$ cat src/rtl/gb_wr_sched_if.sv
// Bundle of request, config, data-beat and write-ID generator signals for gb_wr_sched.
// The slave modport is the scheduler side; master is the requester/generator side.
interface gb_wr_sched_if #(
  parameter int CYC_BITWIDTH = 8
);
  logic [2:0]                  req;
  logic [11:0]                 cfg_sram_num;
  logic [11:0]                 cfg_data_num;
  logic [3*CYC_BITWIDTH-1:0]   cfg_cyc_num;
  logic [2:0]                  src_vld;
  logic [2:0]                  src_rdy;
  logic [2:0]                  grant;
  logic [2:0]                  ack;
  logic                        wid_start;
  logic [1:0]                  wid_data_type;
  logic [3:0]                  wid_sram_num;
  logic [3:0]                  wid_data_num;
  logic [CYC_BITWIDTH-1:0]     wid_cyc_num;
  logic                        wid_read_out_flag;
  logic                        wid_done;
  logic                        busy;
  logic [15:0]                 beat_cnt;
  logic                        err_cfg;
  logic                        err_timeout;

  modport master (
    output req, cfg_sram_num, cfg_data_num, cfg_cyc_num, src_vld, wid_done,
    input  src_rdy, grant, ack, wid_start, wid_data_type, wid_sram_num,
           wid_data_num, wid_cyc_num, wid_read_out_flag, busy, beat_cnt,
           err_cfg, err_timeout
  );

  modport slave (
    input  req, cfg_sram_num, cfg_data_num, cfg_cyc_num, src_vld, wid_done,
    output src_rdy, grant, ack, wid_start, wid_data_type, wid_sram_num,
           wid_data_num, wid_cyc_num, wid_read_out_flag, busy, beat_cnt,
           err_cfg, err_timeout
  );
endinterface

$ cat src/rtl/gb_wr_sched.sv
// Round-robin write scheduler: grants one of three requesters, hands its config to the
// write-ID generator, streams data beats until the generator reports done, then acks.
module gb_wr_sched #(
  parameter int CYC_BITWIDTH = 8,
  parameter int TIMEOUT_W    = 16
) (
  input  logic          clk,
  input  logic          rst,
  gb_wr_sched_if.slave  bus
);

  localparam logic [2:0] IDLE  = 3'd0;
  localparam logic [2:0] GRANT = 3'd1;
  localparam logic [2:0] START = 3'd2;
  localparam logic [2:0] RUN   = 3'd3;
  localparam logic [2:0] ACK   = 3'd4;

  logic [2:0]              state_q, state_d;
  logic [1:0]              owner_q, owner_d;
  logic [1:0]              rr_q, rr_d;
  logic [2:0]              grant_q, grant_d;
  logic [1:0]              dtype_q, dtype_d;
  logic [3:0]              sram_q, sram_d;
  logic [3:0]              data_q, data_d;
  logic [CYC_BITWIDTH-1:0] cyc_q, cyc_d;
  logic [15:0]             beat_cnt_q, beat_cnt_d;
  logic [TIMEOUT_W-1:0]    tmo_q, tmo_d;
  logic                    err_cfg_q, err_cfg_d;
  logic                    err_tmo_q, err_tmo_d;

  logic [3:0]              sram_arr [3];
  logic [3:0]              data_arr [3];
  logic [CYC_BITWIDTH-1:0] cyc_arr  [3];
  logic [2:0]              src_rdy_w;
  logic                    done_valid;
  logic                    run_rdy;
  logic                    beat;
  logic [1:0]              rr_idx1, rr_idx2;
  logic [1:0]              win_idx;

  // The generator holds done from its previous job until it sees a beat of the new one.
  assign done_valid = bus.wid_done & (beat_cnt_q != 16'd0);
  assign run_rdy    = (state_q == RUN) & ~done_valid;
  assign beat       = run_rdy & bus.src_vld[owner_q];

  genvar gi;
  generate
    for (gi = 0; gi < 3; gi++) begin : g_req
      assign sram_arr[gi]  = bus.cfg_sram_num[4*gi +: 4];
      assign data_arr[gi]  = bus.cfg_data_num[4*gi +: 4];
      assign cyc_arr[gi]   = bus.cfg_cyc_num[CYC_BITWIDTH*gi +: CYC_BITWIDTH];
      assign src_rdy_w[gi] = run_rdy & (owner_q == 2'(gi));
    end
  endgenerate

  assign rr_idx1 = (rr_q == 2'd2) ? 2'd0 : rr_q + 2'd1;
  assign rr_idx2 = (rr_q == 2'd0) ? 2'd2 : rr_q - 2'd1;

  always_comb begin
    win_idx = rr_q;
    if (bus.req[rr_q])         win_idx = rr_q;
    else if (bus.req[rr_idx1]) win_idx = rr_idx1;
    else if (bus.req[rr_idx2]) win_idx = rr_idx2;
  end

  always_comb begin
    state_d    = state_q;
    owner_d    = owner_q;
    rr_d       = rr_q;
    grant_d    = grant_q;
    dtype_d    = dtype_q;
    sram_d     = sram_q;
    data_d     = data_q;
    cyc_d      = cyc_q;
    beat_cnt_d = beat_cnt_q;
    tmo_d      = tmo_q;
    err_cfg_d  = err_cfg_q;
    err_tmo_d  = err_tmo_q;
    case (state_q)
      IDLE: begin
        if (|bus.req) begin
          owner_d = win_idx;
          grant_d = 3'b001 << win_idx;
          state_d = GRANT;
        end
      end
      GRANT: begin
        dtype_d    = owner_q;
        sram_d     = sram_arr[owner_q];
        data_d     = data_arr[owner_q];
        cyc_d      = cyc_arr[owner_q];
        beat_cnt_d = 16'd0;
        tmo_d      = '0;
        if (data_arr[owner_q] == 4'd0 || cyc_arr[owner_q] == '0) begin
          err_cfg_d = 1'b1;
          state_d   = ACK;
        end else begin
          state_d = START;
        end
      end
      START: state_d = RUN;
      RUN: begin
        if (done_valid) begin
          state_d = ACK;
        end else if (beat) begin
          beat_cnt_d = (beat_cnt_q == 16'hFFFF) ? beat_cnt_q : beat_cnt_q + 16'd1;
          tmo_d      = '0;
        end else if (tmo_q == {TIMEOUT_W{1'b1}}) begin
          err_tmo_d = 1'b1;
          state_d   = ACK;
        end else begin
          tmo_d = tmo_q + 1'b1;
        end
      end
      ACK: begin
        grant_d = 3'b000;
        rr_d    = (owner_q == 2'd2) ? 2'd0 : owner_q + 2'd1;
        state_d = IDLE;
      end
      default: state_d = IDLE;
    endcase
  end

  always_ff @(posedge clk) begin
    if (rst) begin
      state_q    <= IDLE;
      owner_q    <= 2'd0;
      rr_q       <= 2'd0;
      grant_q    <= 3'd0;
      dtype_q    <= 2'd0;
      sram_q     <= 4'd0;
      data_q     <= 4'd0;
      cyc_q      <= '0;
      beat_cnt_q <= 16'd0;
      tmo_q      <= '0;
      err_cfg_q  <= 1'b0;
      err_tmo_q  <= 1'b0;
    end else begin
      state_q    <= state_d;
      owner_q    <= owner_d;
      rr_q       <= rr_d;
      grant_q    <= grant_d;
      dtype_q    <= dtype_d;
      sram_q     <= sram_d;
      data_q     <= data_d;
      cyc_q      <= cyc_d;
      beat_cnt_q <= beat_cnt_d;
      tmo_q      <= tmo_d;
      err_cfg_q  <= err_cfg_d;
      err_tmo_q  <= err_tmo_d;
    end
  end

  assign bus.src_rdy           = src_rdy_w;
  assign bus.grant             = grant_q;
  assign bus.ack               = (state_q == ACK) ? grant_q : 3'b000;
  assign bus.wid_start         = (state_q == START);
  assign bus.wid_data_type     = dtype_q;
  assign bus.wid_sram_num      = sram_q;
  assign bus.wid_data_num      = data_q;
  assign bus.wid_cyc_num       = cyc_q;
  assign bus.wid_read_out_flag = beat;
  assign bus.busy              = (state_q != IDLE);
  assign bus.beat_cnt          = beat_cnt_q;
  assign bus.err_cfg           = err_cfg_q;
  assign bus.err_timeout       = err_tmo_q;

endmodule

$ cat src/flat_wrapper.sv
// flat-port wrapper written by rule: the top's interface ports become plain ports
module gb_wr_sched_flat 
#(
  parameter int CYC_BITWIDTH = 8,
  parameter int TIMEOUT_W    = 16
)
  (clk, rst, bus_req, bus_cfg_sram_num, bus_cfg_data_num, bus_cfg_cyc_num, bus_src_vld, bus_wid_done, bus_src_rdy, bus_grant, bus_ack, bus_wid_start, bus_wid_data_type, bus_wid_sram_num, bus_wid_data_num, bus_wid_cyc_num, bus_wid_read_out_flag, bus_busy, bus_beat_cnt, bus_err_cfg, bus_err_timeout);
  gb_wr_sched_if #(.CYC_BITWIDTH(CYC_BITWIDTH)) bus_i ();
  input  logic clk;
  input  logic rst;
  input wire logic [$bits(bus_i.req)-1:0] bus_req;
  input wire logic [$bits(bus_i.cfg_sram_num)-1:0] bus_cfg_sram_num;
  input wire logic [$bits(bus_i.cfg_data_num)-1:0] bus_cfg_data_num;
  input wire logic [$bits(bus_i.cfg_cyc_num)-1:0] bus_cfg_cyc_num;
  input wire logic [$bits(bus_i.src_vld)-1:0] bus_src_vld;
  input wire logic [$bits(bus_i.wid_done)-1:0] bus_wid_done;
  output wire logic [$bits(bus_i.src_rdy)-1:0] bus_src_rdy;
  output wire logic [$bits(bus_i.grant)-1:0] bus_grant;
  output wire logic [$bits(bus_i.ack)-1:0] bus_ack;
  output wire logic [$bits(bus_i.wid_start)-1:0] bus_wid_start;
  output wire logic [$bits(bus_i.wid_data_type)-1:0] bus_wid_data_type;
  output wire logic [$bits(bus_i.wid_sram_num)-1:0] bus_wid_sram_num;
  output wire logic [$bits(bus_i.wid_data_num)-1:0] bus_wid_data_num;
  output wire logic [$bits(bus_i.wid_cyc_num)-1:0] bus_wid_cyc_num;
  output wire logic [$bits(bus_i.wid_read_out_flag)-1:0] bus_wid_read_out_flag;
  output wire logic [$bits(bus_i.busy)-1:0] bus_busy;
  output wire logic [$bits(bus_i.beat_cnt)-1:0] bus_beat_cnt;
  output wire logic [$bits(bus_i.err_cfg)-1:0] bus_err_cfg;
  output wire logic [$bits(bus_i.err_timeout)-1:0] bus_err_timeout;
  assign bus_i.req = bus_req;
  assign bus_i.cfg_sram_num = bus_cfg_sram_num;
  assign bus_i.cfg_data_num = bus_cfg_data_num;
  assign bus_i.cfg_cyc_num = bus_cfg_cyc_num;
  assign bus_i.src_vld = bus_src_vld;
  assign bus_i.wid_done = bus_wid_done;
  assign bus_src_rdy = bus_i.src_rdy;
  assign bus_grant = bus_i.grant;
  assign bus_ack = bus_i.ack;
  assign bus_wid_start = bus_i.wid_start;
  assign bus_wid_data_type = bus_i.wid_data_type;
  assign bus_wid_sram_num = bus_i.wid_sram_num;
  assign bus_wid_data_num = bus_i.wid_data_num;
  assign bus_wid_cyc_num = bus_i.wid_cyc_num;
  assign bus_wid_read_out_flag = bus_i.wid_read_out_flag;
  assign bus_busy = bus_i.busy;
  assign bus_beat_cnt = bus_i.beat_cnt;
  assign bus_err_cfg = bus_i.err_cfg;
  assign bus_err_timeout = bus_i.err_timeout;
  gb_wr_sched #(.CYC_BITWIDTH(CYC_BITWIDTH), .TIMEOUT_W(TIMEOUT_W)) u_core (.clk(clk), .rst(rst), .bus(bus_i));
endmodule
$ cat config.mk
export PLATFORM = asap7
export DESIGN_NAME = gb_wr_sched_flat
export DESIGN_NICKNAME = d
export VERILOG_FILES = /design/src/rtl/gb_wr_sched_if.sv /design/src/rtl/gb_wr_sched.sv /design/src/flat_wrapper.sv
export SDC_FILE = /design/constraint.sdc
export NUM_CORES = 1
export LEC_CHECK = 0
export BUFFER_PORTS_ARGS = -buffer_cell BUFx2_ASAP7_75t_R
export CAP_MARGIN = 10
export CORE_MARGIN = 1
export CORE_UTILIZATION = 50
export CORNER = WC
export DETAILED_ROUTE_END_ITERATION = 16
export GPL_TIMING_DRIVEN = 0
export HOLD_SLACK_MARGIN = 12.0
export PLACE_DENSITY_LB_ADDON = 0.2
export SYNTH_ARGS = -nofsm -noshare
export SYNTH_HDL_FRONTEND = slang
export SYNTH_SLANG_ARGS = --single-unit
$ cat constraint.sdc
# times in ps, capacitances in fF
create_clock -name clk -period 450 [get_ports clk]
set_input_delay 90 -clock clk [delete_from_list [all_inputs] [get_ports clk]]
set_output_delay 90 -clock clk [all_outputs]
set_load 1 [all_outputs]
Yosys cells after proc, flatten, opt, wreduce, memory -nomap -nowiden
Index checks and enable logic that the tools add are counted.

word-level totals
  bits in registers = 62
  bits in latches = 0
  memory bits (writable) = 0
  bits in read-only memories = 0
  input port bits = 57
  output and inout bits = 48
  word-level logic and storage cells = 106
  memories kept = 0

cells by class
  add/subtract/negate cells = 5
  $mul = 0
  div/mod/pow operators = 0
  order comparisons = 5
  eq/ne operators = 16
  shift-type cells = 1
  muxes and demuxes = 40
  bitwise gates (word level) = 9
  reduce and logical (&&, ||, !) cells = 18

operator list
  kind                                                number
  2-to-1 mux 16 bit                                   6
  one-hot mux 16 bit (2 select lines)                 2
  adder 16 x 1 -> 16 bit, second input constant       2
  == test 16 bit, second input constant               2
  2-to-1 mux 3 bit                                    7
  binary-select mux 4 bit (select 2 bit)              2
  binary-select mux 8 bit (select 2 bit)              1
  2-to-1 mux 4 bit                                    4
  2-to-1 mux 8 bit                                    2
  nonzero test 16 bit                                 1
  < comparator 2 x 3 -> 1 bit, second input constant  4
  2-to-1 mux 2 bit                                    6
  one-hot mux 3 bit (4 select lines)                  1
  binary-select mux 1 bit (select 2 bit)              4
  zero test 8 bit                                     1
  AND reduction 4 bit                                 2
  bitwise AND 1 bit                                   6
  == test 3 x 2 -> 1 bit, second input constant       2
  != test 2 bit, second input constant                3
  != test 3 x 2 -> 1 bit, second input constant       2
  one-hot mux 3 bit (2 select lines)                  1
  AND reduction 2 bit                                 3
  AND reduction 3 bit                                 2
  adder 2 x 1 -> 2 bit, second input constant         2
  19 further kinds                                    26

Logic depth before layout (Yosys ltp)
Gate-level depths: netlist (run 1).

  depth after elaboration = 10
  gate-level depth with buffers = 9
  depth with buffers taken out = 6

Least setup slack after synthesis (run 1)
OpenSTA, ideal clock, no wires.

  path kind = register -> register
  from = reg u_core.tmo_q[1]
  to = reg u_core.state_q[2]
  setup time = 29.9 ps
  data arrival time = 466.1 ps
  required time = 420.1 ps
  setup slack = -46.0 ps
  cell stages (with the launch flop) = 7
  buffers on the path = 0
  clock period less this slack = 496.0 ps
  cell sequence = DFFHQNx1 OR5x1 OR5x1 OR3x1 OA211x2 OR3x1 AOI21x1

between the ends
  word-level cells in the longest chain between the ends = 3

RTL lines
  element                           line                text
  from (decl)                       gb_wr_sched.sv:27   logic [TIMEOUT_W-1:0] tmo_q, tmo_d;
  from (signal assigned)            gb_wr_sched.sv:148  tmo_q <= tmo_d;
  == test 16 bit                    gb_wr_sched.sv:108  end else if (tmo_q == {TIMEOUT_W{1'b1}}) begin
  != test 3 x 2 -> 1 bit (no line)  n/a
  AND reduction 3 bit (no line)     n/a
  to (signal assigned)              gb_wr_sched.sv:139  state_q <= state_d;
  to (decl)                         gb_wr_sched.sv:18   logic [2:0] state_q, state_d;

No other way between the ends.
A chain may end at the register's enable or synchronous reset.

Worst setup path after layout (run 1)
  from = reg u_core.beat_cnt_q[6], in the netlist u_core.bus.beat_cnt[6]
  to = reg u_core.beat_cnt_q[2], in the netlist u_core.bus.beat_cnt[2]

between the ends
  word-level cells in the longest chain between the ends = 7
  elaborated cells on any way between the ends = 10
  classes of those cells = eq/ne: 4; bitwise: 4; reduce/logical: 2

RTL lines
  element                          line                text
  from (decl)                      gb_wr_sched.sv:26   logic [15:0] beat_cnt_q, beat_cnt_d;
  from (signal assigned)           gb_wr_sched.sv:147  beat_cnt_q <= beat_cnt_d;
  nonzero test 16 bit              gb_wr_sched.sv:42   assign done_valid = bus.wid_done & (beat_cnt_q != 16'd0);
  bitwise AND 1 bit                gb_wr_sched.sv:42
  inverter 1 bit                   gb_wr_sched.sv:43   assign run_rdy = (state_q == RUN) & ~done_valid;
  bitwise AND 1 bit                gb_wr_sched.sv:43
  bitwise AND 1 bit                gb_wr_sched.sv:44   assign beat = run_rdy & bus.src_vld[owner_q];
  != test 2 bit (no line)          n/a
  AND reduction 4 bit (no line) *  n/a

Mark *: on every way between the ends. The rest lies on a longest branch, timed or not.

==> run summary, run 1 <==
Die Y = 12.6 um
Finished Layout Cells = 732
Filler Cell Count = 597
Final period util = 1.20
Sequential share of the synthesized area = 0.321
Maxcap violations = 0
Ys Warns = 1
Worst path slowest cell = DFFHQNx1
CP arrival = 614 ps
NumNets Final = 707
Distinct cells, synth = 36
Crit path kind = reg -> reg
Adder-cell share of the synthesized area = 0
Area post-placement = 66.9 um^2
Cell area after synthesis = 56.4 um^2
Final Hold Fails = 0
DIE AREA = 159 um^2
Final Skew = 10.3 ps
Minimum clock period = 541 ps
Failing checks = negative setup slack
Number of global-route vias before repair = 4822
Worst Path Buf+Inv = 3
Initial core utilization = 0.506
Placement Rows = 39
Num CTS Buffers = 9
PwrDens = 5720 nW/um^2
Top_reg_cell synth = DFFHQNx1
Worst path cell trace = AND4x1 > AND5x2 > AO21x2 > BUFx3 > BUFx6f > AND4x2 > BUFx6f > AND5x1 > OA31x2
Final Max Tran Viols = 0
Clk buf depth = 2
Syn Nets = 534
Fmax = 1850 MHz
Initial DRC count = 74
Largest family of logic cells by synthesized area = compound AO/OA/AOI/OAI gates
Simple-gate share of the synthesized area = 0.240
Clock sink count = 62
TritonCTS clock tree = done
CTS H-tree depth = 3
Placed cells = 658
Run status = finished, violations left
FF+latch area = 18.1 um^2
Setup crit end kind = register
Drt drc = 0
IO Count = 105
Antenna diode count = 0
Die width = 12.6 um
Hold_ws = 29.1 ps
Vias per cell = 6.92
First-pass DRT Iterations = 4
Grt ovf = 0
RSZ-0062 raised after global routing = yes
Largest delay share family, worst path = simple AND/OR/NAND/NOR gates
Core box area = 111 um^2
IO Port Bufs = 103
WP data required = 522 ps
Setup TNS = -2202 ps
Worst Path Max Fanout = 5
Complex-gate fraction of the synthesized area = 0.306
RePlAce Congestion = 0.558
Detailed placement HPWL = 977 um
WL final = 1370 um
Area of the multi-input gates = 31.2 um^2
Largest net degree at the start of global routing = 11
Min setup slack post-route = -91.3 ps
GRT Util Overall = 0.104
Routed Antenna Nets = 0
Share of post-route cells with drive strength above 1 = 0.489
Worst Hold Class = in -> reg
Post-synthesis async set-or-reset flop share = 0
Avg Inst Size Synth = 0.118 um^2
Routed len/inst = 1.87 um
Post-Layout Inst Area = 74.6 um^2
Worst skew pair latency = 96 ps
Clock-pin slew on the worst setup and hold paths = 52 ps
CTS root buffer = BUFx2
Setup Viol. Count Final = 41
Area grow syn2layout = 32.2%
Worst slew pin tran = 107 ps
Cells after Synth = 477
XOR/XNOR share of the synthesized area = 0
Number of synthesized register bits = 62
Crit path largest cell delay = 93 ps
Leak = 1080 nW
CP startpoint kind = register
Pre-CTS setup slack = -75.7 ps
First-pass GRT wire length = 2200 um
Via Count = 5065
Worst ir drop on vdd = 2.55 mV
Most frequent CP cell = BUFx6f
Slew margin rel. = 0.665
[power by group]
| part | switching [mW] | internal [mW] |
|---|---|---|
| Sequential | 0.00505 | 0.147 |
| Clock | 0.0462 | 0.0486 |
| Combinational | 0.0873 | 0.0909 |
| Total | 0.139 | 0.287 |
[cells in the final DEF (no fill, tap or decap), types with 5 or more instances in the layout]
| cell type | count |
|---|---|
| AND4x2 | 7 |
| OR3x1 | 16 |
| AOI22x1 | 14 |
| BUFx6f | 18 |
| AND2x2 | 24 |
| NAND2x1 | 20 |
| AOI21x1 | 17 |
| NOR2x1 | 16 |
| INVx1 | 63 |
| AO32x1 | 13 |
| OAI21x1 | 5 |
| OAI22x1 | 12 |
| AO21x1 | 34 |
| DFFHQNx1 | 62 |
| BUFx3 | 31 |
| OA211x2 | 24 |
| BUFx2 | 178 |
| AND3x1 | 30 |
| OA21x2 | 9 |
| OR4x1 | 8 |
[registers in the layout, indices dropped and copies added, names as in the netlist, 2 cells and up]
signal and count:
u_core.tmo_q 16, u_core.bus.wid_cyc_num 8, u_core.bus.wid_data_type 2, u_core.rr_q 2, u_core.bus.grant 3, u_core.bus.wid_data_num 4
u_core.bus.wid_sram_num 4, u_core.state_q 3, u_core.owner_q 2, u_core.bus.beat_cnt 16
[per-stage QoR]
stage	power, mW	utilization
2_1_floorplan	0.283	-
3_3_place_gp	0.316	0.601
3_5_place_dp	0.317	0.601
4_1_cts	0.423	0.657
5_1_grt	0.441	0.669
6_report	0.426	0.669
[worst register-to-register path, stage delays in order, from the launching register on]
cell and delay, ps:
DFFHQNx1 93, AND4x1 54, AND5x2 65, AO21x2 44
BUFx3 32, BUFx6f 23, AND4x2 64, BUFx6f 39
AND5x1 66, OA31x2 41
[cells in the mapped netlist, types with 2 or more instances]
library cell | n | area (um^2)
AND2x2 | 26 | 2.27
AND3x1 | 31 | 2.71
AND4x1 | 8 | 0.816
AND4x2 | 3 | 0.350
AND5x1 | 3 | 0.350
AO21x1 | 34 | 2.97
AO221x1 | 4 | 0.583
AO22x1 | 2 | 0.262
AO32x1 | 13 | 1.52
AOI211x1 | 4 | 0.700
AOI21x1 | 17 | 1.98
AOI22x1 | 14 | 2.04
BUFx2 | 54 | 3.94
BUFx3 | 4 | 0.350
BUFx6f | 2 | 0.292
DFFHQNx1 | 62 | 18.1
INVx1 | 64 | 2.80
NAND2x1 | 20 | 1.75
NOR2x1 | 16 | 1.40
NOR3x1 | 4 | 0.642
OA211x2 | 24 | 2.80
OA21x2 | 9 | 0.919
OA31x2 | 2 | 0.437
OAI21x1 | 5 | 0.583
OAI22x1 | 12 | 1.75
OR2x2 | 4 | 0.350
OR3x1 | 17 | 1.49
OR4x1 | 8 | 0.816
OR5x1 | 4 | 0.467
[worst paths after layout]
| path | slack [ps] | endpoint | cells past startpoint | startpoint |
|---|---|---|---|---|
| setup / recovery | -91 | u_core.bus.beat_cnt[2] | 9 | u_core.bus.beat_cnt[6] |
| hold / removal | 29 | u_core.bus.beat_cnt[0] | 3 | rst |
| setup reg to reg | -91 | u_core.bus.beat_cnt[2] | 9 | u_core.bus.beat_cnt[6] |
| hold reg to reg | 102 | u_core.bus.err_timeout | 2 | u_core.bus.err_timeout |
[timing repair]
| item | in CTS | in global routing |
|---|---|---|
| resized for setup | 40 | 19 |
| hold buffers | 1 | 0 |
| pin swaps | 21 | 13 |
| endpoints found under the hold margin | 4 | 0 |
| setup buffers | 46 | 12 |
| setup endpoints to repair | 45 | 45 |
| gates cloned | 3 | 0 |
[layer usage]
metal | routed length (um) | GRT usage
M4 | 169 | 0.0545
M7 | 0 | 0
M5 | 46 | 0.0326
M3 | 668 | 0.214
M2 | 488 | 0.207
M6 | 0 | 0
[cell families (layout without fill, tap and decap cells)]
| kind of cell | Yosys count | count (layout) |
|---|---|---|
| flip-flops | 62 | 62 |
| AO/OA/AOI/OAI | 144 | 144 |
| AND/OR/NAND/NOR | 145 | 145 |
| buffers and inverters | 126 | 303 |
[cell type report]
cell class / instances / area share
clock inverters: 1 / 0.000978
inverters: 65 / 0.0385
repair buffers: 164 / 0.174
clock buffers: 14 / 0.0213
flip-flops and latches: 62 / 0.242
well taps: 78 / 0.0305
plain buffers: 59 / 0.0745
multi-input cells: 289 / 0.418
Note: power is estimated with default switching activity, not from simulation.
==> inputs of run 2 (changes only) <==
--- a/config.mk
+++ b/config.mk
@@ -14,6 +14,7 @@
 export GPL_TIMING_DRIVEN = 0
 export HOLD_SLACK_MARGIN = 12.0
 export PLACE_DENSITY_LB_ADDON = 0.2
+export SETUP_SLACK_MARGIN = 5.0
 export SYNTH_ARGS = -nofsm -noshare
 export SYNTH_HDL_FRONTEND = slang
 export SYNTH_SLANG_ARGS = --single-unit
==> run 2 against run 1 <==
Compared with the run above:
- the flow still finishes with violations (negative setup slack)
- global-route usage decreased by 0.31 points
- non-clock buffer count decreased by 6
- power decreased by 2.9%
- wire length decreased by 2.3%
- critical path type is now reg -> out
- highest routed layer unchanged
==> run summary, run 2 (same netlist as run 1, synthesis figures left out) <==
Run status = finished, violations left
Failing checks = negative setup slack
Num CTS Buffers = 9
WL final = 1340 um
PwrDens = 5620 nW/um^2
Worst ir drop on vdd = 2.28 mV
Area post-placement = 67.0 um^2
GRT Util Overall = 0.101
Core box area = 111 um^2
Worst path slowest cell = DFFHQNx1
Commonest cells after routing, fill and taps aside = BUFx2, INVx1, DFFHQNx1
Placement Rows = 39
First-pass DRT Iterations = 4
Routed len/inst = 1.84 um
Crit path kind = reg -> out
Final Hold Fails = 0
Maxcap violations = 0
Minimum clock period = 538 ps
Worst Path Max Fanout = 4
IO Count = 105
Fmax = 1860 MHz
Area grow syn2layout = 30.6%
Min setup slack post-route = -88.1 ps
Initial core utilization = 0.506
CP startpoint kind = register
Grt ovf = 0
Final period util = 1.20
Setup Viol. Count Final = 40
Worst skew pair latency = 96 ps
Hold_sp = rst
Routed Antenna Nets = 0
Slew margin rel. = 0.666
Largest net degree at the start of global routing = 11
Setup crit end kind = output port
Filler Cell Count = 638
Final Skew = 9.22 ps
Detailed placement HPWL = 967 um
First-pass GRT wire length = 2130 um
Commonest non-fill, non-tap cell in the layout = BUFx2
Finished Layout Cells = 727
Clk buf depth = 2
Total Power = 0.414 mW
Area of the multi-input gates = 31.2 um^2
Placed cells = 658
Drt drc = 0
R2r startpoint = u_core.bus.beat_cnt[3]
Initial DRC count = 80
Worst path cell trace = AND4x1 > AND5x1 > AO21x2 > AND2x4 > AND3x1 > BUFx3
Hold-critical path endpoint = u_core.tmo_q[2]
Largest delay share family, worst path = simple AND/OR/NAND/NOR gates
Clock-pin slew on the worst setup and hold paths = 51 ps
Worst Path Buf+Inv = 1
Hold_ws = 32.3 ps
CTS root buffer = BUFx2
TritonCTS clock tree = done
NumNets Final = 701
Number of global-route vias before repair = 4641
Worst Hold Class = in -> reg
Vias per cell = 6.84
Reg2Reg Capture Point = u_core.bus.beat_cnt[2]
RePlAce Congestion = 0.564
Layout Utilization = 0.661
R2R cell count = 8
Pre-CTS setup slack = -76.5 ps
Share of post-route cells with drive strength above 1 = 0.484
Worst slew pin tran = 107 ps
DIE AREA = 159 um^2
Leak = 1050 nW
IO Port Bufs = 103
Die Y = 12.6 um
Crit path largest cell delay = 94 ps
Post-Layout Inst Area = 73.7 um^2
FF+latch area = 18.1 um^2
Setup TNS = -1875 ps
CP arrival = 448 ps
WP data required = 360 ps
CTS H-tree depth = 3
Final Max Tran Viols = 0
Reg-to-reg setup timing slack = -81 ps
Via Count = 4975
Die width = 12.6 um
Clock sink count = 62
Antenna diode count = 0
RSZ-0062 raised after global routing = yes
Worst hold stages = 3
run 2: cell count changes in the layout (fill, tap and decap cells not counted), sizes merged:
cell and change:
BUF -6, INV +1
run 2: cell type report:
class / instances / area share
timing repair buffer: 158 / 0.164
tap: 78 / 0.0309
buffer: 59 / 0.0770
multi-input combinational: 289 / 0.424
sequential: 62 / 0.245
clock inverter: 2 / 0.00198
inverter: 65 / 0.0392
clock buffer: 14 / 0.0174
run 2: layer usage:
metal | GRT usage | vias up | routed length, um
M5 | 0.0347 | 0 | 47
M6 | 0 | 0 | 0
M1 | - | 1995 | -
M2 | 0.209 | 2582 | 480
M4 | 0.0501 | 60 | 161
M3 | 0.201 | 338 | 650
M7 | 0 | - | 0
run 2: report_power, final:
part | leakage, nW | internal [mW] | total [mW] | switching, mW
Combinational | 865 | 0.0915 | 0.179 | 0.0866
Sequential | 162 | 0.147 | 0.153 | 0.00560
Clock | 21.5 | 0.0355 | 0.0818 | 0.0463
run 2: worst max-delay path by stage:
stage	cells after the start	to	slack, ps	start
after floorplan	6	u_core.state_q[2]	-45	u_core.tmo_q[1]
after global placement	6	u_core.state_q[2]	-74	u_core.tmo_q[1]
after detailed placement	6	u_core.state_q[2]	-77	u_core.tmo_q[1]
after CTS	6	bus_src_rdy[0]	-90	u_core.bus.beat_cnt[5]
after global routing	6	bus_src_rdy[0]	-104	u_core.bus.beat_cnt[3]
final	6	bus_src_rdy[0]	-88	u_core.bus.beat_cnt[3]
run 2: repair_timing:
item	CTS	global route
hold buffers	1	0
setup buffers	31	22
pin swaps	15	21
resized for setup	27	21
gates cloned	1	0
endpoints found under the setup margin	47	46
endpoints found under the hold margin	4	0
run 2: worst register-to-register path, stage by stage, from the launching register on:
cell	delay, ps
DFFHQNx1	94
AND4x1	49
AND5x1	67
AO21x2	45
BUFx2	43
AND4x1	59
BUFx6f	42
AND5x1	69
OA31x2	41
==> inputs of run 3 (changes only) <==
--- a/config.mk
+++ b/config.mk
@@ -10,6 +10,7 @@
 export CORE_MARGIN = 1
 export CORE_UTILIZATION = 50
 export CORNER = WC
+export CTS_CLUSTER_SIZE = 30
 export DETAILED_ROUTE_END_ITERATION = 16
 export GPL_TIMING_DRIVEN = 0
 export HOLD_SLACK_MARGIN = 12.0
==> constraint.sdc (replaced) <==
# times in ps, capacitances in fF
create_clock -name clk -period 450 [get_ports clk]
set_input_delay 22.5 -clock clk [delete_from_list [all_inputs] [get_ports clk]]
set_output_delay 22.5 -clock clk [all_outputs]
set_load 1 [all_outputs]
==> run 3 against run 2 <==
Compared with the run above:
- the run still ends with negative setup slack unresolved
- utilization up 1.7 points
- clock power about the same
- sequential share of layout area down 0.62 points
- wire length up 5.3%
- global-route usage up 0.20 points
- setup slack better by 37 ps
- sequential cell count unchanged
- design area up 2.6%
- combinational power up 7%
- count of clock-buffer cells in the layout unchanged
- critical path type is now reg -> reg
- critical endpoint is now u_core.bus.beat_cnt[7]
==> run summary, run 3 (same netlist as run 1, synthesis figures left out) <==
RSZ-0062 raised after global routing = yes
TritonCTS clock tree = done
Final Skew = 8.82 ps
Initial core utilization = 0.506
Routed Antenna Nets = 0
Die Y = 12.6 um
Crit path kind = reg -> reg
Clock-pin slew on the worst setup and hold paths = 50 ps
RePlAce Congestion = 0.564
Layout Utilization = 0.678
Worst slew pin tran = 111 ps
GRT Util Overall = 0.103
Setup crit end kind = register
Reg-to-reg setup timing slack = -51 ps
Clk buf depth = 2
Run status = finished, violations left
IO Count = 105
NumNets Final = 719
Maxcap violations = 0
WL final = 1410 um
Comb power frac = 0.450
Internal = 0.284 mW
Final Max Tran Viols = 0
Switch Pwr = 0.143 mW
DIE AREA = 159 um^2
Number of global-route vias before repair = 4658
Worst Path Buf+Inv = 3
Clk pwr share = 0.192
Switching share of total power = 0.334
Via Count = 5134
Final period util = 1.11
Placement Rows = 39
IO Port Bufs = 103
M2 Wirelength = 499 um
Worst ir drop on vdd = 2.28 mV
Worst Hold Class = in -> reg
CP startpoint kind = register
Core box area = 111 um^2
Reg power frac = 0.358
Commonest non-fill, non-tap cell in the layout = BUFx2
Min setup slack post-route = -51.3 ps
Leak = 1080 nW
Largest net degree at the start of global routing = 11
Routed len/inst = 1.89 um
Post-Layout Inst Area = 75.6 um^2
CP arrival = 575 ps
Num CTS Buffers = 9
Final Hold Fails = 0
Filler Cell Count = 610
CTS H-tree depth = 3
Worst path slowest cell = DFFHQNx1
Largest delay share family, worst path = simple AND/OR/NAND/NOR gates
Most frequent CP cell = BUFx6f
PwrDens = 5660 nW/um^2
Share of post-route cells with drive strength above 1 = 0.495
Routed length on M3 = 700 um
Area grow syn2layout = 34.0%
Commonest cells after routing, fill and taps aside = BUFx2, INVx1, DFFHQNx1
Slew margin rel. = 0.654
Detailed placement HPWL = 967 um
Setup Viol. Count Final = 36
Antenna diode count = 0
Worst skew pair latency = 95 ps
Die width = 12.6 um
WP data required = 524 ps
First-pass GRT wire length = 2170 um
Fmax = 1990 MHz
Drt drc = 0
Vias per cell = 6.89
Area post-placement = 67.0 um^2
Grt ovf = 0
CTS root buffer = BUFx2
Initial DRC count = 104
Failing checks = negative setup slack
Worst Path Max Fanout = 6
WL M4 = 162 um
Clock sink count = 62
Worst path cell trace = OR4x1 > OR2x2 > OR5x1 > AND4x2 > BUFx6f > BUFx3 > BUFx6f > OAI22x1 > AO32x1
Minimum clock period = 501 ps
First-pass DRT Iterations = 4
Crit path largest cell delay = 104 ps
## run 3: changes by cell type in the layout (fill, tap and decap cells not counted), sizes merged
| cell | delta |
|---|---|
| BUF | +18 |
## run 3: power by group through the flow
stage | clock network, mW | logic [mW] | registers, mW
after global placement | 0 | 0.157 | 0.160
after floorplan | 0 | 0.125 | 0.159
after detailed placement | 0 | 0.157 | 0.160
final | 0.0821 | 0.192 | 0.153
after global routing | 0.0872 | 0.201 | 0.154
after CTS | 0.0828 | 0.169 | 0.153
## run 3: worst register-to-register path, stage delays in order (launching register included)
cell and delay (ps):
DFFHQNx1 104, OR4x1 70, OR2x2 41, OR5x1 68, AND4x2 43, BUFx6f 38, BUFx3 31, BUFx6f 24
OAI22x1 18, AO32x1 43
## run 3: metal layers
layer  track usage  vias up  part of all wire
M1               -     2031                 -
M4          0.0474       69              0.11
M2           0.218     2665              0.35
M3           0.205      369              0.50
M6               0        0                 0
M5          0.0344        0             0.035
M7               0        -                 0
## run 3: what timing repair did
item / 4_1_cts / 5_1_grt
hold buffers: 8 / 1
endpoints found under the hold margin: 8 / 1
setup buffers: 33 / 42
pin swaps: 25 / 39
gates resized for setup: 30 / 33
endpoints found under the setup margin: 42 / 52
cloned: 4 / 1
## run 3: final timing paths
check	from	end	depth (start not counted)
worst max-delay path	u_core.bus.beat_cnt[5]	u_core.bus.beat_cnt[7]	9
worst min-delay path	bus_cfg_data_num[7]	u_core.state_q[2]	6
worst max register to register	u_core.bus.beat_cnt[5]	u_core.bus.beat_cnt[7]	9
worst min register to register	u_core.bus.err_timeout	u_core.bus.err_timeout	2
## run 3: stage by stage
stage	hold slack [ps]	std cells	TNS, ps	setup slack (ps)	power, mW
floorplan	39.6	477	-661	-45.4	0.283
global placement	46.2	658	-1658	-73.8	0.316
detailed placement	46.1	658	-1684	-76.5	0.317
CTS	13.8	708	-1125	-49.3	0.405
global route	22.0	745	-1499	-63.8	0.442
finish	25.6	745	-1063	-51.3	0.428
## run 3: cell type report
type | instances | area (um^2) | area share
Tap cell | 78 | 2.27 | 0.0301
Clock inverter | 2 | 0.146 | 0.00193
Buffer | 45 | 4.49 | 0.0594
Multi-Input combinational cell | 289 | 31.3 | 0.415
Clock buffer | 14 | 1.28 | 0.0170
Timing Repair Buffer | 190 | 15.1 | 0.200
Sequential cell | 62 | 18.1 | 0.239
Inverter | 65 | 2.86 | 0.0378
